The PDK used here is ASAP7 with modified .lib files: the timing, capacitance and power values were changed, while the .lef, .gds and wire RC files are unchanged. All results below are for the modified .lib, and differ from what the original PDK gives.

`config.mk`:
```
export PLATFORM = asap7
export DESIGN_NAME = io_arbiter_flat
export DESIGN_NICKNAME = d
export VERILOG_FILES = /design/src/rtl/io_arbiter_if.sv /design/src/rtl/io_arbiter.sv /design/src/flat_wrapper.sv
export SDC_FILE = /design/constraint.sdc
export NUM_CORES = 1
export LEC_CHECK = 0
export ABC_AREA = 1
export BUFFER_PORTS_ARGS = -buffer_cell BUFx4_ASAP7_75t_R
export CAP_MARGIN = 15
export CELL_PAD_IN_SITES_DETAIL_PLACEMENT = 1
export CELL_PAD_IN_SITES_GLOBAL_PLACEMENT = 1
export CORE_ASPECT_RATIO = 0.9
export CORE_UTILIZATION = 44
export CORNER = TC
export CTS_BUF_LIST = BUFx16f_ASAP7_75t_R
export CTS_CLUSTER_SIZE = 24
export DETAILED_ROUTE_END_ITERATION = 8
export PLACE_DENSITY_LB_ADDON = 0.1
export SLEW_MARGIN = 20
export SYNTH_ARGS = -nofsm -noshare
export SYNTH_HDL_FRONTEND = slang
export SYNTH_SLANG_ARGS = --single-unit
export TC_NLDM_LIB_FILES = /design/modified/asap7sc7p5t_AO_RVT_TT_nldm_211120.lib /design/modified/asap7sc7p5t_INVBUF_RVT_TT_nldm_220122.lib /design/modified/asap7sc7p5t_OA_RVT_TT_nldm_211120.lib /design/modified/asap7sc7p5t_SIMPLE_RVT_TT_nldm_211120.lib /design/modified/asap7sc7p5t_SEQ_RVT_TT_nldm_220123.lib
export TNS_END_PERCENT = 100
```
`constraint.sdc`:
```
# times in ps, capacitances in fF
create_clock -name clk -period 270 [get_ports clk]
set_input_delay 13.5 -clock clk [delete_from_list [all_inputs] [get_ports clk]]
set_output_delay 13.5 -clock clk [all_outputs]
set_load 1 [all_outputs]
```
`src/rtl/io_arbiter_if.sv`:
```
// Bus bundle between the two requesters, the arbiter and the IO core.
// The slave modport is the arbiter's view; master is the requester/device side.
`ifndef LEN_WORD
`define LEN_WORD 32
`endif

interface io_arbiter_if;
  logic                 r0_order;
  logic                 r0_io;
  logic [1:0]           r0_size;
  logic [`LEN_WORD-1:0] r0_o_data;
  logic                 r0_accepted;
  logic                 r0_accessed;
  logic [`LEN_WORD-1:0] r0_i_data;

  logic                 r1_order;
  logic                 r1_io;
  logic [1:0]           r1_size;
  logic [`LEN_WORD-1:0] r1_o_data;
  logic                 r1_accepted;
  logic                 r1_accessed;
  logic [`LEN_WORD-1:0] r1_i_data;

  logic [1:0]           size;
  logic [`LEN_WORD-1:0] io_i_data;
  logic [`LEN_WORD-1:0] io_o_data;
  logic                 io_write_flag;
  logic                 io_read_flag;
  logic                 io_received;
  logic                 busy;

  modport slave (
    input  r0_order, r0_io, r0_size, r0_o_data,
    output r0_accepted, r0_accessed, r0_i_data,
    input  r1_order, r1_io, r1_size, r1_o_data,
    output r1_accepted, r1_accessed, r1_i_data,
    output size, io_i_data, io_write_flag, io_read_flag, busy,
    input  io_o_data, io_received
  );

  modport master (
    output r0_order, r0_io, r0_size, r0_o_data,
    input  r0_accepted, r0_accessed, r0_i_data,
    output r1_order, r1_io, r1_size, r1_o_data,
    input  r1_accepted, r1_accessed, r1_i_data,
    input  size, io_i_data, io_write_flag, io_read_flag, busy,
    output io_o_data, io_received
  );
endinterface

```
`src/rtl/io_arbiter.sv`:
```
// Two-requester round-robin arbiter in front of a single IO core.
// One transfer at a time: IDLE picks a requester and latches its command,
// BUSY holds the command steady until the device strobes io_received.
`ifndef LEN_WORD
`define LEN_WORD 32
`endif

module io_arbiter (
  input logic         clk,
  input logic         rstn,
  io_arbiter_if.slave bus
);

  typedef enum logic {
    IDLE = 1'b0,
    BUSY = 1'b1
  } state_t;

  state_t               state;
  state_t               next_state;
  logic                 sel;
  logic                 start;
  logic                 done;

  logic                 grant;
  logic                 last;
  logic [1:0]           size_q;
  logic [`LEN_WORD-1:0] wdata_q;
  logic                 write_q;
  logic                 read_q;
  logic                 r0_accepted_q;
  logic                 r1_accepted_q;
  logic                 r0_accessed_q;
  logic                 r1_accessed_q;
  logic [`LEN_WORD-1:0] r0_rdata_q;
  logic [`LEN_WORD-1:0] r1_rdata_q;

  // Next state, round-robin selection and the start/done events of a transfer
  always_comb begin
    next_state = state;
    sel        = 1'b0;
    start      = 1'b0;
    done       = 1'b0;
    if (bus.r0_order && bus.r1_order) begin
      sel = ~last;
    end else begin
      sel = bus.r1_order;
    end
    case (state)
      IDLE: begin
        if (bus.r0_order || bus.r1_order) begin
          start      = 1'b1;
          next_state = BUSY;
        end
      end
      BUSY: begin
        if (bus.io_received) begin
          done       = 1'b1;
          next_state = IDLE;
        end
      end
      default: next_state = IDLE;
    endcase
  end

  // State register
  always_ff @(posedge clk or negedge rstn) begin
    if (!rstn) begin
      state <= IDLE;
    end else begin
      state <= next_state;
    end
  end

  // Latch the winner's command on start; drop the device flags on completion
  always_ff @(posedge clk or negedge rstn) begin
    if (!rstn) begin
      grant   <= 1'b0;
      last    <= 1'b1;
      size_q  <= 2'd0;
      wdata_q <= '0;
      write_q <= 1'b0;
      read_q  <= 1'b0;
    end else if (start) begin
      grant   <= sel;
      last    <= sel;
      size_q  <= sel ? bus.r1_size : bus.r0_size;
      wdata_q <= sel ? bus.r1_o_data : bus.r0_o_data;
      write_q <= sel ? bus.r1_io : bus.r0_io;
      read_q  <= sel ? ~bus.r1_io : ~bus.r0_io;
    end else if (done) begin
      write_q <= 1'b0;
      read_q  <= 1'b0;
    end
  end

  // One-cycle accepted/accessed pulses toward the requester being served
  always_ff @(posedge clk or negedge rstn) begin
    if (!rstn) begin
      r0_accepted_q <= 1'b0;
      r1_accepted_q <= 1'b0;
      r0_accessed_q <= 1'b0;
      r1_accessed_q <= 1'b0;
    end else begin
      r0_accepted_q <= start && !sel;
      r1_accepted_q <= start && sel;
      r0_accessed_q <= done && !grant;
      r1_accessed_q <= done && grant;
    end
  end

  // Read data is captured only for the granted side when a read completes
  always_ff @(posedge clk or negedge rstn) begin
    if (!rstn) begin
      r0_rdata_q <= '0;
      r1_rdata_q <= '0;
    end else if (done && read_q) begin
      if (grant) begin
        r1_rdata_q <= bus.io_o_data;
      end else begin
        r0_rdata_q <= bus.io_o_data;
      end
    end
  end

  assign bus.r0_accepted   = r0_accepted_q;
  assign bus.r1_accepted   = r1_accepted_q;
  assign bus.r0_accessed   = r0_accessed_q;
  assign bus.r1_accessed   = r1_accessed_q;
  assign bus.r0_i_data     = r0_rdata_q;
  assign bus.r1_i_data     = r1_rdata_q;
  assign bus.size          = size_q;
  assign bus.io_i_data     = wdata_q;
  assign bus.io_write_flag = write_q;
  assign bus.io_read_flag  = read_q;
  assign bus.busy          = (state == BUSY);

endmodule

```
`src/flat_wrapper.sv`:
```
// flat-port wrapper written by rule: the top's interface ports become plain ports
module io_arbiter_flat 
  (clk, rstn, bus_r0_order, bus_r0_io, bus_r0_size, bus_r0_o_data, bus_r0_accepted, bus_r0_accessed, bus_r0_i_data, bus_r1_order, bus_r1_io, bus_r1_size, bus_r1_o_data, bus_r1_accepted, bus_r1_accessed, bus_r1_i_data, bus_size, bus_io_i_data, bus_io_write_flag, bus_io_read_flag, bus_busy, bus_io_o_data, bus_io_received);
  io_arbiter_if bus_i ();
  input logic clk;
  input logic rstn;
  input wire logic [$bits(bus_i.r0_order)-1:0] bus_r0_order;
  input wire logic [$bits(bus_i.r0_io)-1:0] bus_r0_io;
  input wire logic [$bits(bus_i.r0_size)-1:0] bus_r0_size;
  input wire logic [$bits(bus_i.r0_o_data)-1:0] bus_r0_o_data;
  output wire logic [$bits(bus_i.r0_accepted)-1:0] bus_r0_accepted;
  output wire logic [$bits(bus_i.r0_accessed)-1:0] bus_r0_accessed;
  output wire logic [$bits(bus_i.r0_i_data)-1:0] bus_r0_i_data;
  input wire logic [$bits(bus_i.r1_order)-1:0] bus_r1_order;
  input wire logic [$bits(bus_i.r1_io)-1:0] bus_r1_io;
  input wire logic [$bits(bus_i.r1_size)-1:0] bus_r1_size;
  input wire logic [$bits(bus_i.r1_o_data)-1:0] bus_r1_o_data;
  output wire logic [$bits(bus_i.r1_accepted)-1:0] bus_r1_accepted;
  output wire logic [$bits(bus_i.r1_accessed)-1:0] bus_r1_accessed;
  output wire logic [$bits(bus_i.r1_i_data)-1:0] bus_r1_i_data;
  output wire logic [$bits(bus_i.size)-1:0] bus_size;
  output wire logic [$bits(bus_i.io_i_data)-1:0] bus_io_i_data;
  output wire logic [$bits(bus_i.io_write_flag)-1:0] bus_io_write_flag;
  output wire logic [$bits(bus_i.io_read_flag)-1:0] bus_io_read_flag;
  output wire logic [$bits(bus_i.busy)-1:0] bus_busy;
  input wire logic [$bits(bus_i.io_o_data)-1:0] bus_io_o_data;
  input wire logic [$bits(bus_i.io_received)-1:0] bus_io_received;
  assign bus_i.r0_order = bus_r0_order;
  assign bus_i.r0_io = bus_r0_io;
  assign bus_i.r0_size = bus_r0_size;
  assign bus_i.r0_o_data = bus_r0_o_data;
  assign bus_r0_accepted = bus_i.r0_accepted;
  assign bus_r0_accessed = bus_i.r0_accessed;
  assign bus_r0_i_data = bus_i.r0_i_data;
  assign bus_i.r1_order = bus_r1_order;
  assign bus_i.r1_io = bus_r1_io;
  assign bus_i.r1_size = bus_r1_size;
  assign bus_i.r1_o_data = bus_r1_o_data;
  assign bus_r1_accepted = bus_i.r1_accepted;
  assign bus_r1_accessed = bus_i.r1_accessed;
  assign bus_r1_i_data = bus_i.r1_i_data;
  assign bus_size = bus_i.size;
  assign bus_io_i_data = bus_i.io_i_data;
  assign bus_io_write_flag = bus_i.io_write_flag;
  assign bus_io_read_flag = bus_i.io_read_flag;
  assign bus_busy = bus_i.busy;
  assign bus_i.io_o_data = bus_io_o_data;
  assign bus_i.io_received = bus_io_received;
  io_arbiter u_core (.clk(clk), .rstn(rstn), .bus(bus_i));
endmodule
```
`asap7_excerpts/config.mk`:
```
# Some lines of asap7/config.mk
# A value set with ?= is a default, which the design's own settings replace.
export DONT_USE_CELLS          = *x1p*_ASAP7* *xp*_ASAP7*
export DONT_USE_CELLS          += SDF* ICG*
export IO_PLACER_H             ?= M4
export IO_PLACER_V             ?= M5
export MIN_ROUTING_LAYER       ?= M2
export MIN_CLK_ROUTING_LAYER   ?= M4
export MAX_ROUTING_LAYER       ?= M7
```
`asap7_excerpts/tech.lef`:
```
# Some lines of asap7/lef/asap7_tech_1x_201209.lef
LAYER M2
  TYPE ROUTING ;
  DIRECTION HORIZONTAL ;
  WIDTH 0.018 ;
  PITCH 0.045 0.036 ;
END M2
LAYER M3
  TYPE ROUTING ;
  DIRECTION VERTICAL ;
  PITCH 0.036 ;
  WIDTH 0.018 ;
END M3
LAYER M4
  TYPE ROUTING ;
  DIRECTION HORIZONTAL ;
  PITCH 0.048 ;
  WIDTH 0.024 ;
END M4
LAYER M5
  TYPE ROUTING ;
  DIRECTION VERTICAL ;
  PITCH 0.048 ;
  WIDTH 0.024 ;
END M5
LAYER M6
  TYPE ROUTING ;
  DIRECTION HORIZONTAL ;
  PITCH 0.064 ;
  WIDTH 0.032 ;
END M6
LAYER M7
  TYPE ROUTING ;
  DIRECTION VERTICAL ;
  PITCH 0.064 ;
  WIDTH 0.032 ;
  TYPE ROUTING ;
  DIRECTION VERTICAL ;
END M7
# Some lines of asap7/lef/asap7sc7p5t_28_R_1x_220121a.lef
SITE asap7sc7p5t
  CLASS CORE ;
  SIZE 0.054 BY 0.270 ;
END asap7sc7p5t
```
`asap7_excerpts/setRC.tcl`:
```
# Some lines of asap7/setRC.tcl
# Resistance in kohm and capacitance in fF, per um of wire. Final timing uses extracted values instead.
set_layer_rc -layer M2 -resistance 4.62311E-02 -capacitance 1.84542E-01
set_layer_rc -layer M3 -resistance 3.63251E-02 -capacitance 1.53955E-01
set_layer_rc -layer M4 -resistance 2.03083E-02 -capacitance 1.89434E-01
set_layer_rc -layer M5 -resistance 1.93005E-02 -capacitance 1.71593E-01
set_layer_rc -layer M6 -resistance 1.18619E-02 -capacitance 1.76146E-01
set_layer_rc -layer M7 -resistance 1.25311E-02 -capacitance 1.47030E-01
set_wire_rc -signal -resistance 3.23151E-02 -capacitance 1.73323E-01
set_wire_rc -clock -resistance 5.13971E-02 -capacitance 1.44549E-01
```
`asap7_excerpts/modified/cells.lib`:
```
/* Modified .lib (not the original ASAP7 values) */
/* Excerpt of the modified library that the flow read. Cells: for some kinds of gate, the type with
   the most instances after synthesis of the first run. It also covers part of the worst setup path
   after layout of the first run. Some of that path's arcs have their delay table, with only the
   index points near the path's slews and loads. The other tables are samples, cut to their first
   index points. Units and nominal conditions, the same in each file, are given once. Everything
   else is left out. */
/* /design/modified/asap7sc7p5t_AO_RVT_TT_nldm_211120.lib (modified) */
library (asap7sc7p5t_AO_RVT_TT_nldm_211120) {
  delay_model : table_lookup;
  capacitive_load_unit (1,ff);
  leakage_power_unit : "1pW";
  time_unit : "1ps";
  voltage_unit : "1V";
  nom_voltage : 0.7;
  lu_table_template (delay_template_7x7_x1) {
    variable_1 : input_net_transition;
    variable_2 : total_output_net_capacitance;
  }
  cell (AOI21x1_ASAP7_75t_R) {
    area : 0.11664;
    leakage_power () {
      value : 209.482;
    }
    pin (Y) {
      direction : output;
      function : "(!A1 * !B) + (!A2 * !B)";
      max_capacitance : 23.04;
      timing () {
        related_pin : "A1";
        timing_sense : negative_unate;
        timing_type : combinational;
        cell_rise (delay_template_7x7_x1) {
          index_1 ("5, 10, 20");
          index_2 ("0.36, 0.72");
          values ( \
            "7.89503, 9.3715", \
            "9.10013, 10.5626", \
            "10.8982, 12.6588" \
          );
        }
      }
    }
    pin (A1) {
      direction : input;
      capacitance : 1.03464;
      rise_capacitance : 1.02191;
      fall_capacitance : 1.03464;
    }
    pin (A2) {
      direction : input;
      capacitance : 0.895859;
      rise_capacitance : 0.895859;
      fall_capacitance : 0.895092;
    }
    pin (B) {
      direction : input;
      capacitance : 1.05496;
      rise_capacitance : 1.05496;
      fall_capacitance : 1.05313;
    }
  }
}
/* /design/modified/asap7sc7p5t_INVBUF_RVT_TT_nldm_220122.lib (modified) */
library (asap7sc7p5t_INVBUF_RVT_TT_nldm_211120) {
  lu_table_template (delay_template_7x7_x1) {
    variable_1 : input_net_transition;
    variable_2 : total_output_net_capacitance;
  }
  power_lut_template (power_template_7x7_x1) {
    variable_1 : input_transition_time;
    variable_2 : total_output_net_capacitance;
  }
  cell (BUFx2_ASAP7_75t_R) {
    area : 0.0729;
    leakage_power () {
      value : 304.23;
    }
    pin (Y) {
      direction : output;
      function : "A";
      max_capacitance : 92.16;
    }
    pin (A) {
      direction : input;
      capacitance : 0.390024;
      rise_capacitance : 0.390024;
      fall_capacitance : 0.389988;
    }
  }
  cell (BUFx3_ASAP7_75t_R) {
    area : 0.08748;
    pin (Y) {
      direction : output;
      function : "A";
      max_capacitance : 92.16;
      timing () {
        related_pin : "A";
        timing_sense : positive_unate;
        timing_type : combinational;
        cell_rise (delay_template_7x7_x1) {
          index_1 ("40, 80");
          index_2 ("2.88, 5.76, 11.52, 23.04");
          values ( \
            "21.8938, 25.217, 31.3778, 43.3514", \
            "27.5013, 30.8553, 37.0209, 49.0168" \
          );
        }
      }
    }
    pin (A) {
      direction : input;
      capacitance : 0.459601;
      rise_capacitance : 0.459601;
      fall_capacitance : 0.459583;
    }
  }
  cell (INVx1_ASAP7_75t_R) {
    area : 0.04374;
    leakage_power () {
      value : 111.015;
    }
    pin (Y) {
      direction : output;
      function : "!A";
      max_capacitance : 46.08;
      internal_power () {
        related_pin : "A";
        rise_power (power_template_7x7_x1) {
          index_1 ("5, 10");
          index_2 ("0.72, 1.44, 2.88");
          values ( \
            "0.105771, 0.108539, 0.110408", \
            "0.101126, 0.103737, 0.104537" \
          );
        }
      }
    }
    pin (A) {
      direction : input;
      capacitance : 0.471145;
      rise_capacitance : 0.471145;
      fall_capacitance : 0.470932;
    }
  }
  cell (INVx5_ASAP7_75t_R) {
    area : 0.10206;
    pin (Y) {
      direction : output;
      function : "!A";
      max_capacitance : 184.32;
      timing () {
        related_pin : "A";
        timing_sense : negative_unate;
        timing_type : combinational;
        cell_fall (delay_template_7x7_x1) {
          index_1 ("40, 80");
          index_2 ("2.88, 5.76");
          values ( \
            "8.32631, 11.2139", \
            "10.7554, 14.7244" \
          );
        }
      }
    }
    pin (A) {
      direction : input;
      capacitance : 2.20969;
      rise_capacitance : 2.20928;
      fall_capacitance : 2.20969;
    }
  }
}
/* /design/modified/asap7sc7p5t_OA_RVT_TT_nldm_211120.lib (modified) */
library (asap7sc7p5t_OA_RVT_TT_nldm_211120) {
  lu_table_template (delay_template_7x7_x1) {
    variable_1 : input_net_transition;
    variable_2 : total_output_net_capacitance;
  }
  cell (OAI21x1_ASAP7_75t_R) {
    area : 0.11664;
    leakage_power () {
      value : 219.933;
    }
    pin (Y) {
      direction : output;
      function : "(!A1 * !A2) + (!B)";
      max_capacitance : 46.08;
      timing () {
        related_pin : "A1";
        timing_sense : negative_unate;
        timing_type : combinational;
        cell_rise (delay_template_7x7_x1) {
          index_1 ("5, 10, 20");
          index_2 ("0.72, 1.44, 2.88");
          values ( \
            "9.91834, 12.6541, 18.0837", \
            "11.3747, 14.1379, 19.6018", \
            "14.3954, 17.3021, 22.7849" \
          );
        }
      }
    }
    pin (A1) {
      direction : input;
      capacitance : 1.02341;
      rise_capacitance : 1.02341;
      fall_capacitance : 1.00929;
    }
    pin (A2) {
      direction : input;
      capacitance : 0.876297;
      rise_capacitance : 0.876297;
      fall_capacitance : 0.876228;
    }
    pin (B) {
      direction : input;
      capacitance : 1.15063;
      rise_capacitance : 1.14867;
      fall_capacitance : 1.15063;
    }
  }
}
/* /design/modified/asap7sc7p5t_SIMPLE_RVT_TT_nldm_211120.lib (modified) */
library (asap7sc7p5t_SIMPLE_RVT_TT_nldm_211120) {
  lu_table_template (delay_template_7x7_x1) {
    variable_1 : input_net_transition;
    variable_2 : total_output_net_capacitance;
  }
  power_lut_template (power_template_7x7_x1) {
    variable_1 : input_transition_time;
    variable_2 : total_output_net_capacitance;
  }
  cell (AND2x2_ASAP7_75t_R) {
    area : 0.08748;
    leakage_power () {
      value : 335.521;
    }
    pin (Y) {
      direction : output;
      function : "(A * B)";
      max_capacitance : 92.16;
      timing () {
        related_pin : "A";
        timing_sense : positive_unate;
        timing_type : combinational;
        cell_rise (delay_template_7x7_x1) {
          index_1 ("5, 10, 20");
          index_2 ("1.44, 2.88, 5.76");
          values ( \
            "24.527, 29.0497, 36.9076", \
            "26.0559, 30.565, 38.4531", \
            "28.9697, 33.4711, 41.3391" \
          );
        }
      }
    }
    pin (A) {
      direction : input;
      capacitance : 0.386661;
      rise_capacitance : 0.386661;
      fall_capacitance : 0.376082;
    }
    pin (B) {
      direction : input;
      capacitance : 0.421058;
      rise_capacitance : 0.42082;
      fall_capacitance : 0.421058;
    }
  }
  cell (NAND2x1_ASAP7_75t_R) {
    area : 0.08748;
    leakage_power () {
      value : 158.75;
    }
    pin (Y) {
      direction : output;
      function : "(!A) + (!B)";
      max_capacitance : 46.08;
    }
    pin (A) {
      direction : input;
      capacitance : 0.821852;
      rise_capacitance : 0.821852;
      fall_capacitance : 0.791796;
    }
    pin (B) {
      direction : input;
      capacitance : 0.821975;
      rise_capacitance : 0.82074;
      fall_capacitance : 0.821975;
    }
  }
  cell (NAND2x2_ASAP7_75t_R) {
    area : 0.1458;
    pin (Y) {
      direction : output;
      function : "(!A) + (!B)";
      max_capacitance : 92.16;
      timing () {
        related_pin : "B";
        timing_sense : negative_unate;
        timing_type : combinational;
        cell_rise (delay_template_7x7_x1) {
          index_1 ("5, 10, 20, 40");
          index_2 ("2.88, 5.76, 11.52, 23.04");
          values ( \
            "10.9392, 16.5265, 27.3925, 48.8968", \
            "12.545, 18.0691, 28.9704, 50.4866", \
            "15.9041, 21.4333, 32.2872, 53.9365", \
            "21.2876, 28.2772, 39.4911, 60.9444" \
          );
        }
      }
    }
    pin (A) {
      direction : input;
      capacitance : 1.5953;
      rise_capacitance : 1.5953;
      fall_capacitance : 1.53346;
    }
    pin (B) {
      direction : input;
      capacitance : 1.6928;
      rise_capacitance : 1.69166;
      fall_capacitance : 1.6928;
    }
  }
  cell (NOR2x1_ASAP7_75t_R) {
    area : 0.08748;
    leakage_power () {
      value : 116.529;
    }
    pin (Y) {
      direction : output;
      function : "(!A * !B)";
      max_capacitance : 46.08;
      internal_power () {
        related_pin : "B";
        rise_power (power_template_7x7_x1) {
          index_1 ("5, 10, 20");
          index_2 ("0.72, 1.44, 2.88");
          values ( \
            "0.209835, 0.213947, 0.216902", \
            "0.203182, 0.20951, 0.211265", \
            "0.198614, 0.201986, 0.205732" \
          );
        }
      }
    }
    pin (A) {
      direction : input;
      capacitance : 1.02139;
      rise_capacitance : 0.983018;
      fall_capacitance : 1.02139;
    }
    pin (B) {
      direction : input;
      capacitance : 1.03752;
      rise_capacitance : 1.03752;
      fall_capacitance : 1.035;
    }
  }
  cell (NOR2x2_ASAP7_75t_R) {
    area : 0.1458;
    pin (Y) {
      direction : output;
      function : "(!A * !B)";
      max_capacitance : 92.16;
      timing () {
        related_pin : "B";
        timing_sense : negative_unate;
        timing_type : combinational;
        cell_rise (delay_template_7x7_x1) {
          index_1 ("10, 20");
          index_2 ("1.44, 2.88, 5.76");
          values ( \
            "8.11059, 10.5562, 15.2927", \
            "10.1911, 13.1282, 17.8659" \
          );
        }
      }
    }
    pin (A) {
      direction : input;
      capacitance : 1.96941;
      rise_capacitance : 1.89989;
      fall_capacitance : 1.96941;
    }
    pin (B) {
      direction : input;
      capacitance : 2.09185;
      rise_capacitance : 2.09185;
      fall_capacitance : 2.08439;
    }
  }
  cell (OR2x2_ASAP7_75t_R) {
    area : 0.08748;
    leakage_power () {
      value : 348.432;
    }
    pin (Y) {
      direction : output;
      function : "(A) + (B)";
      max_capacitance : 92.16;
      timing () {
        related_pin : "A";
        timing_sense : positive_unate;
        timing_type : combinational;
        cell_rise (delay_template_7x7_x1) {
          index_1 ("5, 10, 20");
          index_2 ("1.44, 2.88");
          values ( \
            "13.6438, 16.1316", \
            "14.9447, 17.4443", \
            "17.4279, 19.8952" \
          );
        }
      }
    }
    pin (A) {
      direction : input;
      capacitance : 0.50165;
      rise_capacitance : 0.490503;
      fall_capacitance : 0.50165;
    }
    pin (B) {
      direction : input;
      capacitance : 0.515556;
      rise_capacitance : 0.515556;
      fall_capacitance : 0.514363;
    }
  }
  cell (TIEHIx1_ASAP7_75t_R) {
    area : 0.04374;
    leakage_power () {
      value : 1.99918;
    }
    pin (H) {
      direction : output;
      function : "1";
    }
  }
}
/* /design/modified/asap7sc7p5t_SEQ_RVT_TT_nldm_220123.lib (modified) */
library (asap7sc7p5t_SEQ_RVT_TT_nldm_220123) {
  lu_table_template (delay_template_7x7) {
    variable_1 : input_net_transition;
    variable_2 : total_output_net_capacitance;
  }
  power_lut_template (passive_power_template_7x1) {
    variable_1 : input_transition_time;
  }
  cell (DFFASRHQNx1_ASAP7_75t_R) {
    area : 0.37908;
    leakage_power () {
      value : 366.465;
    }
    pin (QN) {
      direction : output;
      function : "IQN";
      max_capacitance : 46.08;
      timing () {
        related_pin : "CLK";
        timing_sense : non_unate;
        timing_type : rising_edge;
        cell_rise (delay_template_7x7) {
          index_1 ("10, 20");
          index_2 ("1.44, 2.88, 5.76");
          values ( \
            "49.4663, 56.7208, 68.7126", \
            "52.3331, 59.5798, 71.5674" \
          );
        }
      }
    }
    pin (CLK) {
      direction : input;
      capacitance : 0.453641;
      rise_capacitance : 0.453641;
      fall_capacitance : 0.451874;
      internal_power () {
        when : "(!D * !RESETN * !SETN * !QN)";
        rise_power (passive_power_template_7x1) {
          index_1 ("5, 10");
          values ( \
            "0.152198, 0.150542" \
          );
        }
      }
    }
    pin (D) {
      direction : input;
      capacitance : 0.550445;
      rise_capacitance : 0.550445;
      fall_capacitance : 0.54758;
    }
    pin (RESETN) {
      direction : input;
      capacitance : 0.724994;
      rise_capacitance : 0.724994;
      fall_capacitance : 0.722578;
    }
    pin (SETN) {
      direction : input;
      capacitance : 1.05786;
      rise_capacitance : 1.0557;
      fall_capacitance : 1.05786;
    }
    ff (IQN,IQNN) {
      clear : "!SETN";
      clocked_on : "CLK";
      next_state : "!D";
      preset : "!RESETN";
    }
  }
}
```
Results with the modified .lib:
Use of the excerpt's cells after synthesis of the first run --
Instances and area:
- NOR2x1 | number 204, total area 17.846 µm²
- INVx1 | number 177, total area 7.742 µm²
- DFFASRHQNx1 | number 107, total area 40.562 µm²
- NOR2x2 | number 62, total area 9.040 µm²
- NAND2x1 | number 38, total area 3.324 µm²
- AOI21x1 | number 36, total area 4.199 µm²
- OAI21x1 | number 36, total area 4.199 µm²
- BUFx2 | number 14, total area 1.021 µm²
- BUFx3 | number 7, total area 0.612 µm²
- NAND2x2 | number 4, total area 0.583 µm²
- INVx5 | number 1, total area 0.102 µm²
- AND2x2 | number 1, total area 0.087 µm²
- OR2x2 | number 1, total area 0.087 µm²
- TIEHIx1 | number 1, total area 0.044 µm²
- other types (8) | number 16, total area 2.610 µm²
- total | number 705, total area 92.058 µm²

Slew, load and delay along the final worst setup path of the first run --
Extracted parasitics: loads include the wires, and delays are computed at the effective capacitance, not at the whole load.
Launch: kind register -> register, launch clock arrival 35.5 ps
Arc by arc:
- DFFASRHQNx1 | timing arc CLK -> QN, edges rise -> rise, input wire delay 0.0 ps, input slew 10.9 ps, fanout 3, load capacitance 4.72 fF, cell delay 64.4 ps, arrival at the output 99.9 ps
- INVx5 | timing arc A -> Y, edges rise -> fall, input wire delay 0.5 ps, input slew 48.7 ps, fanout 4, load capacitance 4.12 fF, cell delay 10.0 ps, arrival at the output 110.5 ps
- NAND2x2 | timing arc B -> Y, edges fall -> rise, input wire delay 0.5 ps, input slew 12.1 ps, fanout 2, load capacitance 4.61 fF, cell delay 16.3 ps, arrival at the output 127.2 ps
- NOR2x2 | timing arc B -> Y, edges rise -> fall, input wire delay 0.6 ps, input slew 25.8 ps, fanout 2, load capacitance 2.40 fF, cell delay 12.4 ps, arrival at the output 140.2 ps
- NAND2x2 | timing arc B -> Y, edges fall -> rise, input wire delay 0.1 ps, input slew 16.3 ps, fanout 9, load capacitance 9.88 fF, cell delay 27.2 ps, arrival at the output 167.5 ps
- BUFx3 | timing arc A -> Y, edges rise -> rise, input wire delay 1.6 ps, input slew 49.6 ps, fanout 9, load capacitance 10.98 fF, cell delay 30.8 ps, arrival at the output 199.9 ps
- NOR2x1 | timing arc B -> Y, edges rise -> fall, input wire delay 3.3 ps, input slew 32.4 ps, fanout 1, load capacitance 2.16 fF, cell delay 17.0 ps, arrival at the output 220.2 ps
- NOR2x2 | timing arc B -> Y, edges fall -> rise, input wire delay 0.1 ps, input slew 18.8 ps, fanout 1, load capacitance 0.68 fF, cell delay 8.4 ps, arrival at the output 228.7 ps
End of the path: data arrival time 228.8 ps, required time 289.6 ps, slack 60.8 ps

Results with the modified .lib:
==> results.yml, run 1 <==
outcome:
  status: "finished clean"
placement:
  hpwl_mm: 1.56
  globalplace.congestion: 0.538
  dpl_cell_area_um2: 119
  portBuffers: 211
  place_ws_ps: 65.0
route:
  avgViaCountPerCell: 5.67
  drc_errors: 0
  routedWlPerCell_um: 1.73
  drt-pass1-iter-count: 3
  drt_iter0_markers: 101
  vias: 6369
  wl_mm: 1.95
  antenna_left: 0
final_layout:
  antenna_cells: 0
  area_growth_pct: 34.5
  layout.nets: 1126
  multi_input_area_um2: 39.8
  drive_gt1_share_pct: 30.8
  fillers: 1580
  register_area_um2: 40.6
  post-route-cell-area_um2: 124
global_route:
  gr-usage-m4_pct: 4.59
  use_m2_pct: 18.9
  grt_pass1_vias: 6522
  grt_max_degree: 48
  use_m3_pct: 18.6
  grt-ovfl-total: 0
  grt_use_total_pct: 9.12
  grt_busiest_layer: "M2"
  grt_pass1_wl_mm: 3.19
sta:
  relSlewSlack_pct: 65.6
  worst_pin_slew_ps: 110
  worst_clock_skew_ps: 3.30
  hold_viol_final: 0
  timing.final.ws_setup_ps: 60.8
  finalSetupViolations: 0
  rsz0062_at_grt: "false"
  finalSetupTns_ps: 0
  fin_crit_ps: 209
  post-route-period-util_pct: 77.5
  final_max_slew_viol_count: 0
  fmax_mhz: 4780
  whs_ps: 0.232
setup_path:
  worst_setup_path_end_kind: "flop"
  rrSetupSlack_ps: 61
  rr_endpoint: "u_core.bus.r1_i_data[30]"
  worstPathArrival_ps: 229
  timing.rr.start: "u_core.bus.busy"
  cpPeakStageDelay_ps: 64
  critPathCapture: "u_core.bus.r1_i_data[30]"
  crit_type: "reg -> reg"
  required_ps: 290
  critPathMaxFanout: 9
  worstPathCellList: "INVx5 > NAND2x2 > NOR2x2 > NAND2x2 > BUFx3 > NOR2x1 > NOR2x2"
  r2r_cells: 7
  slowest_stage: "DFFASRHQNx1"
  start_kind: "flop"
  crit_start: "u_core.bus.busy"
synthesis:
  synthFlopType: "DFFASRHQNx1"
  syn_avg_cell_area_um2: 0.131
  synth_common_cells: "NOR2x1 (204), INVx1 (177), DFFASRHQNx1 (107), NOR2x2 (62), NAND2x1 (38)"
  ys_types: 22
  synth_top_cell_area_share_pct: 44.1
  synth.area.top_cells: "DFFASRHQNx1 (44%), NOR2x1 (19%), NOR2x2 (9.8%)"
  ys_seq_area_share_pct: 44.1
  synth_area_um2: 92.1
  yosysTopAreaCell: "DFFASRHQNx1"
  yosysMostFrequentCell: "NOR2x1"
  synthArstFlopShare_pct: 100
  ys_seq_elements: 107
  ys_warn_count: 1
  synthCells: 705
cts:
  cts_max_path_buffers: 2
  cts_tree: "done"
  cts_setup_buffers: 0
  root_buffer: "BUFx16f"
  clk_latency_ps: 36
  post_cts_resized: 0
  cts.reportedPaths.clkPinSlew_ps: 12
  h-tree-depth: 3
  hold_buffers: 1
  clock_sinks: 107
  cts_inserted_buffers: 9
pwr:
  p_leak_uw: 0.154
  ir_worst_vdd_v: 0.00641
  p_per_area_nw_per_um2: 16000
run:
  drv_cap: 0
floorplan:
  chipWidth_um: 17.2
  fp.dieH_um: 15.7
  rows: 50
  io-pin-count: 212
  dieArea_um2: 271
  core_area_um2: 205
  initial_core_util_pct: 44.9
min_path:
  hp-class: "in -> reg"
-- per-layer routing --
layer	part of all wire, %	wire (µm)
M7	0	0
M6	0	0
M5	5.3	103
M4	10	203
M3	49	952
M2	35	688
-- through the flow --
stage | power [µW] | util, % | cells
4_1_cts | 2010 | 60.4 | 1123
3_3_place_gp | 1640 | 58.2 | 1106
5_1_grt | 2090 | 60.5 | 1124
3_5_place_dp | 1650 | 58.2 | 1106
6_report | 1980 | 60.5 | 1124
2_1_floorplan | 1290 | - | 811
-- worst min path at each step --
stage,from,end,slack (ps),depth (start not counted)
floorplan,rstn,u_core.last,-9,0
global placement,rstn,u_core.bus.io_i_data[12],28,1
detailed placement,rstn,u_core.bus.io_i_data[14],29,1
CTS,bus_io_o_data[0],u_core.bus.r0_i_data[0],0.3,3
global route,bus_io_o_data[25],u_core.bus.r1_i_data[25],0.3,3
finish,bus_io_o_data[0],u_core.bus.r0_i_data[0],0.2,3
-- area by class of cell --
cell class	count	area share [%]
multi-input combinational	387	32.1
sequential	107	32.7
clock inverter	7	1.32
timing repair buffer	228	18.9
inverter	179	6.38
tap	100	2.35
clock buffer	9	2.33
tie	107	3.78
-- worst max-delay path, delay by kind of cell (launching register included) --
family / cells / cell delay, ps
AND/OR/NAND/NOR: 5 / 81
flip-flops: 1 / 64
buffers and inverters: 2 / 41
-- report_power, final --
group          internal [µW]  switching [µW]
Sequential               443            54.3
Combinational            488             646
Clock                    166             186
Total                   1100             887
-- registers in the layout (all words and copies together), names as in the netlist --
| name | cells |
|---|---|
| u_core.bus.busy | 1 |
| u_core.bus.io_i_data | 32 |
| u_core.bus.io_read_flag | 1 |
| u_core.bus.io_write_flag | 1 |
| u_core.bus.r0_accepted | 1 |
| u_core.bus.r0_accessed | 1 |
| u_core.bus.r0_i_data | 32 |
| u_core.bus.r1_accepted | 1 |
| u_core.bus.r1_accessed | 1 |
| u_core.bus.r1_i_data | 32 |
| u_core.bus.size | 2 |
| u_core.grant | 1 |
| u_core.last | 1 |
-- placed cells by master, fill, tap and decap left out --
| master | netlist | final |
|---|---|---|
| INVx1 | 177 | 177 |
| NOR2x2 | 62 | 62 |
| NAND2x1 | 38 | 38 |
| BUFx16f | 0 | 9 |
| OA21x2 | 1 | 1 |
| CKINVDCx8 | 0 | 2 |
| INVx5 | 1 | 1 |
| NOR2x1 | 204 | 204 |
| OR2x2 | 1 | 1 |
| BUFx6f | 2 | 8 |
| NAND2x2 | 4 | 4 |
| CKINVDCx6p67 | 0 | 2 |
| INVx6 | 0 | 1 |
| BUFx3 | 7 | 7 |
| DFFASRHQNx1 | 107 | 107 |
| BUFx2 | 14 | 2 |
| INVx4 | 0 | 2 |
| OAI21x1 | 36 | 36 |
| AND2x2 | 1 | 1 |
| OR3x1 | 1 | 1 |
| TIEHIx1 | 1 | 107 |
| INVx2 | 1 | 1 |
| BUFx4 | 0 | 211 |
| AOI21x1 | 36 | 36 |
| AO21x1 | 3 | 3 |
-- cell families (layout without fill, tap and decap cells) --
group	after synthesis	count (layout)	share of synthesized area (%)
flip-flops	107	107	44.1
buffers and inverters	210	423	12.6
AO/OA/AOI/OAI	76	76	9.52
AND/OR/NAND/NOR	311	311	33.7
other	1	107	0.0475
Power figures use the tool's default switching activity.
==> run 2: changes to the inputs <==
- CORE_UTILIZATION: 44 -> 41
- clock period: 270 -> 205 ps (I/O delays scaled with it)
Results with the modified .lib:
==> run 2 against run 1 <==
Net effect:
- first-iteration DRC count decreased by 26%
- final cell count rose by 3.9%
- clock skew fell by 0.98 ps
- worst hold slack gained 2.5 ps
- flip-flop and latch count is the same
- critical path depth is 1 lower
- largest cell class unchanged
==> results.yml, run 2 (synthesized netlist as in run 1, its figures left out) <==
floorplan:
  rows: 52
  core_area_um2: 221
  chipWidth_um: 17.8
  dieArea_um2: 289
  fp.dieH_um: 16.2
  initial_core_util_pct: 41.6
  io-pin-count: 212
sta:
  final_max_slew_viol_count: 0
  worst_pin_slew_ps: 112
  relSlewSlack_pct: 65.1
  fmax_mhz: 5190
  whs_ps: 2.73
  post-route-period-util_pct: 93.9
  finalSetupTns_ps: 0
  timing.final.ws_setup_ps: 12.5
  fin_crit_ps: 193
  worst_clock_skew_ps: 2.32
  rsz0062_at_grt: "false"
  finalSetupViolations: 0
  hold_viol_final: 0
placement:
  hpwl_mm: 1.54
  globalplace.congestion: 0.552
  portBuffers: 211
  place_ws_ps: 10.5
  dpl_cell_area_um2: 120
pwr:
  p_leak_uw: 0.161
  p_per_area_nw_per_um2: 20600
  ir_worst_vdd_v: 0.00728
cts:
  root_buffer: "BUFx16f"
  cts_tree: "done"
  cts_inserted_buffers: 9
  clock_sinks: 107
  clk_latency_ps: 34
  post_cts_resized: 0
  h-tree-depth: 3
  cts.reportedPaths.clkPinSlew_ps: 10
  cts_max_path_buffers: 2
route:
  vias: 6434
  routedWlPerCell_um: 1.68
  antenna_left: 0
  top_layer: "M5"
  route.m4.wl_um: 205
  drt_iter0_markers: 75
  wl_mm: 1.96
  drc_errors: 0
  wl_m3_um: 911
  drt-m2-wl_um: 745
  drt-pass1-iter-count: 2
  avgViaCountPerCell: 5.51
global_route:
  grt_use_total_pct: 8.69
  grt_pass1_wl_mm: 3.24
  grt-ovfl-total: 0
  grt_max_degree: 35
  grt_pass1_vias: 6720
setup_path:
  timing.rr.start: "u_core.bus.busy"
  critPathMaxFanout: 27
  start_kind: "flop"
  crit_type: "reg -> reg"
  crit_start: "u_core.bus.busy"
  rr_endpoint: "u_core.bus.r0_i_data[26]"
  worst_setup_path_end_kind: "flop"
  worstPathArrival_ps: 211
  rrSetupSlack_ps: 12
  critPathCapture: "u_core.bus.r0_i_data[26]"
  required_ps: 224
  r2r_cells: 6
run:
  drv_cap: 0
final_layout:
  area_growth_pct: 37.9
  antenna_cells: 0
  drive_gt1_share_pct: 33.3
  final_cell_mix: "BUFx4 (211), NOR2x1 (204), INVx1 (178)"
  layout.nets: 1166
  post-route-cell-area_um2: 127
  final_common_cell: "BUFx4"
  final_util_pct: 57.3
min_path:
  hp-class: "in -> reg"
outcome:
  status: "finished clean"
==> run 2: worst min-delay path by stage <==
stage	startpoint	to	depth (start not counted)
floorplan	rstn	u_core.last	0
global placement	rstn	u_core.bus.io_i_data[12]	1
detailed placement	rstn	u_core.bus.io_i_data[12]	1
CTS	bus_r1_io	u_core.bus.io_read_flag	3
global route	bus_r1_io	u_core.bus.io_read_flag	3
finish	bus_r1_io	u_core.bus.io_read_flag	3
==> run 2: metrics by stage <==
step           instances  power [µW]
5_1_grt             1168        2760
6_report            1168        2620
4_1_cts             1167        2660
2_1_floorplan        811        1700
3_5_place_dp        1116        2180
3_3_place_gp        1116        2170
==> run 2: power by group <==
| group | leakage [µW] | switching [µW] | internal (µW) |
|---|---|---|---|
| registers | 0.0243 | 70.8 | 584 |
| logic | 0.125 | 855 | 657 |
| clock network | 0.0123 | 238 | 215 |
==> run 2: timing repair <==
| item | in CTS | in global routing |
|---|---|---|
| setup buffers | 0 | 1 |
| endpoints found under the setup margin | 0 | 9 |
| hold endpoints to repair | 95 | 0 |
| hold buffers | 35 | 0 |
==> run 2: final cells by class <==
| type | count | area [µm²] |
|---|---|---|
| clock buffer | 9 | 2.89 |
| clock inverter | 7 | 1.36 |
| fill | 1702 | 94.4 |
| inverter | 179 | 7.90 |
| multi-input combinational | 387 | 39.8 |
| sequential | 107 | 40.6 |
| tap | 104 | 3.03 |
| tie | 107 | 4.68 |
| timing repair buffer | 268 | 26.7 |
==> run 2: worst max-delay path: stages, from the launching register on <==
cell	delay, ps
DFFASRHQNx1	62
NOR2x1	23
NAND2x1	12
NOR2x1	11
BUFx6f	27
NOR2x1	21
NOR2x2	10
==> run 2: per-layer routing <==
| metal | vias up | global-route usage [%] |
|---|---|---|
| M7 | - | 0 |
| M6 | 0 | 0 |
| M5 | 0 | 3.12 |
| M4 | 115 | 4.31 |
| M3 | 309 | 17.2 |
| M2 | 3425 | 18.2 |
| M1 | 2585 | - |
==> run 3: changes to the inputs <==
--- a/config.mk
+++ b/config.mk
@@ -17,4 +17,5 @@
 export CTS_CLUSTER_SIZE = 24
 export DETAILED_ROUTE_END_ITERATION = 8
+export GPL_TIMING_DRIVEN = 0
 export PLACE_DENSITY_LB_ADDON = 0.1
 export SLEW_MARGIN = 20
==> constraint.sdc (replaced) <==
# times in ps, capacitances in fF
create_clock -name clk -period 205 [get_ports clk]
set_input_delay 10.25 -clock clk [delete_from_list [all_inputs] [get_ports clk]]
set_output_delay 10.25 -clock clk [all_outputs]
set_load 5 [all_outputs]
Results with the modified .lib:
==> run 3 against run 2 <==
Net effect:
- power up 18%
- sequential share of layout area is 0.39 points lower
- combinational power increased by 30%
- clock skew up 0.25 ps
- register-to-register slack worse by 2 ps
==> results.yml, run 3 (synthesized netlist as in run 1, its figures left out) <==
sta:
  worst_clock_skew_ps: 2.57
  rsz0062_at_grt: "false"
  fmax_mhz: 5140
  finalSetupViolations: 0
  post-route-period-util_pct: 95.0
  relSlewSlack_pct: 73.7
  worst_pin_slew_ps: 84.1
  finalSetupTns_ps: 0
  hold_viol_final: 0
  final_max_slew_viol_count: 0
  fin_crit_ps: 195
run:
  drv_cap: 0
route:
  drt-pass1-iter-count: 2
  vias: 6433
  drt-m2-wl_um: 743
  wl_mm: 1.99
  drc_errors: 0
  route.m4.wl_um: 203
  antenna_left: 0
  drt_iter0_markers: 91
  wl_m3_um: 923
  avgViaCountPerCell: 5.46
  routedWlPerCell_um: 1.69
floorplan:
  rows: 52
  core_area_um2: 221
  fp.dieH_um: 16.2
  chipWidth_um: 17.8
  io-pin-count: 212
  initial_core_util_pct: 41.6
  dieArea_um2: 289
global_route:
  grt-ovfl-total: 0
  grt_max_degree: 108
  grt_pass1_wl_mm: 3.24
  grt_pass1_vias: 6610
  grt_use_total_pct: 8.80
setup_path:
  worstPathCellList: "INVx1 > NAND2x1 > NOR2x1 > BUFx3 > NOR2x1 > NOR2x2"
  critPathMaxFanout: 10
  required_ps: 224
  worstPathArrival_ps: 214
  crit_buf_inv: 2
  cpPeakStageDelay_ps: 61
  slowest_stage: "DFFASRHQNx1"
  timing.rr.start: "u_core.grant"
  start_kind: "flop"
  crit_top_cell: "NOR2x1"
  cp_top_family: "simple AND/OR/NAND/NOR gates"
  crit_type: "reg -> reg"
  worst_setup_path_end_kind: "flop"
  crit_start: "u_core.grant"
final_layout:
  fillers: 1699
  fin_cells: 1179
  final_common_cell: "BUFx4"
  multi_input_area_um2: 39.8
  layout.nets: 1177
  drive_gt1_share_pct: 34.0
  register_area_um2: 40.6
  final_cell_mix: "BUFx4 (210), NOR2x1 (204), INVx1 (177)"
  antenna_cells: 0
  area_growth_pct: 39.6
placement:
  hpwl_mm: 1.55
  dpl.cell_count: 1125
  portBuffers: 210
  globalplace.congestion: 0.542
cts:
  cts_inserted_buffers: 9
  clock_sinks: 107
  cts.reportedPaths.clkPinSlew_ps: 10
  cts_max_path_buffers: 2
  post_cts_resized: 0
  cts_tree: "done"
  root_buffer: "BUFx16f"
  clk_latency_ps: 35
  h-tree-depth: 3
pwr:
  p_leak_uw: 0.170
  ir_worst_vdd_v: 0.00995
  clkPwrFrac_pct: 14.7
  seq_power_share_pct: 21.2
  combPwrFrac_pct: 64.0
  power.internal_uw: 1480
  p_per_area_nw_per_um2: 24000
  power.net_switching_uw: 1610
  switching_share_pct: 52.1
min_path:
  hp-class: "in -> reg"
  hp-start: "bus_r1_io"
outcome:
  status: "finished clean"
==> run 3: cell count changes in the layout (fill, tap and decap cells not counted) <==
cell	before	now
BUFx2	35	49
BUFx6f	12	3
BUFx12f	0	6
BUFx3	10	7
BUFx16f	9	11
BUFx4	211	210
BUFx4f	0	1
BUFx5	0	1
CKINVDCx6p67	2	1
INVx1	178	177
INVx2	2	3
INVx5	1	2
==> run 3: layer usage <==
metal,global-route usage [%],share of wire [%],vias to the layer above
M4,4.27,10,109
M3,17.0,46,322
M2,18.5,37,3395
M6,0,0,0
M5,3.74,6.2,0
M1,-,-,2607
M7,0,0,-
==> run 3: worst reg2reg max path, stage delays in order (launching register included) <==
cell         delay, ps
DFFASRHQNx1         61
INVx1               21
NAND2x1             12
NOR2x1              22
BUFx3               31
NOR2x1              21
NOR2x2              10
==> run 3: final timing paths <==
path,end,slack (ps),cells past startpoint
hold / removal,u_core.bus.io_read_flag,2,3
min in group asynchronous,u_core.bus.io_i_data[12],5,4
max in group asynchronous,u_core.bus.io_i_data[24],113,6
setup reg to reg,u_core.bus.r1_i_data[25],10,6
setup / recovery,u_core.bus.r1_i_data[25],10,6
hold reg to reg,u_core.bus.r1_i_data[5],56,3
==> run 3: cell type report <==
class | count | area share [%]
tie | 107 | 3.64
sequential | 107 | 31.6
inverter | 179 | 6.15
tap | 104 | 2.36
buffer | 31 | 2.90
clock inverter | 7 | 0.874
timing repair buffer | 248 | 19.3
clock buffer | 9 | 2.25
multi-input combinational | 387 | 31.0
==> run 3: per-stage QoR <==
stage | setup slack (ps) | utilization [%] | total power, µW | hold WS (ps) | instance area [µm²]
final | 10.3 | 58.0 | 3080 | 2.29 | 129
after global routing | 0.240 | 58.0 | 3230 | 0.447 | 129
after CTS | 8.42 | 57.7 | 3120 | 0.442 | 128
after detailed placement | 1.11 | 54.7 | 2640 | 35.3 | 121
after global placement | 1.37 | 54.7 | 2620 | 35.2 | 121
after floorplan | 23.6 | - | 2130 | -12.4 | 96.7
==> run 3: timing repair <==
| action | 4_1_cts | 5_1_grt |
|---|---|---|
| endpoints found under the setup margin | 22 | 0 |
| endpoints found under the hold margin | 64 | 51 |
| hold buffers | 32 | 3 |
| setup buffers | 1 | 0 |
==> run 3: power by group through the flow <==
stage	combinational, µW	clock (µW)	sequential, µW
after floorplan	1470	0	652
after global placement	1960	0	658
after detailed placement	1980	0	663
after CTS	2000	462	657
after global routing	2080	481	668
final	1970	454	654
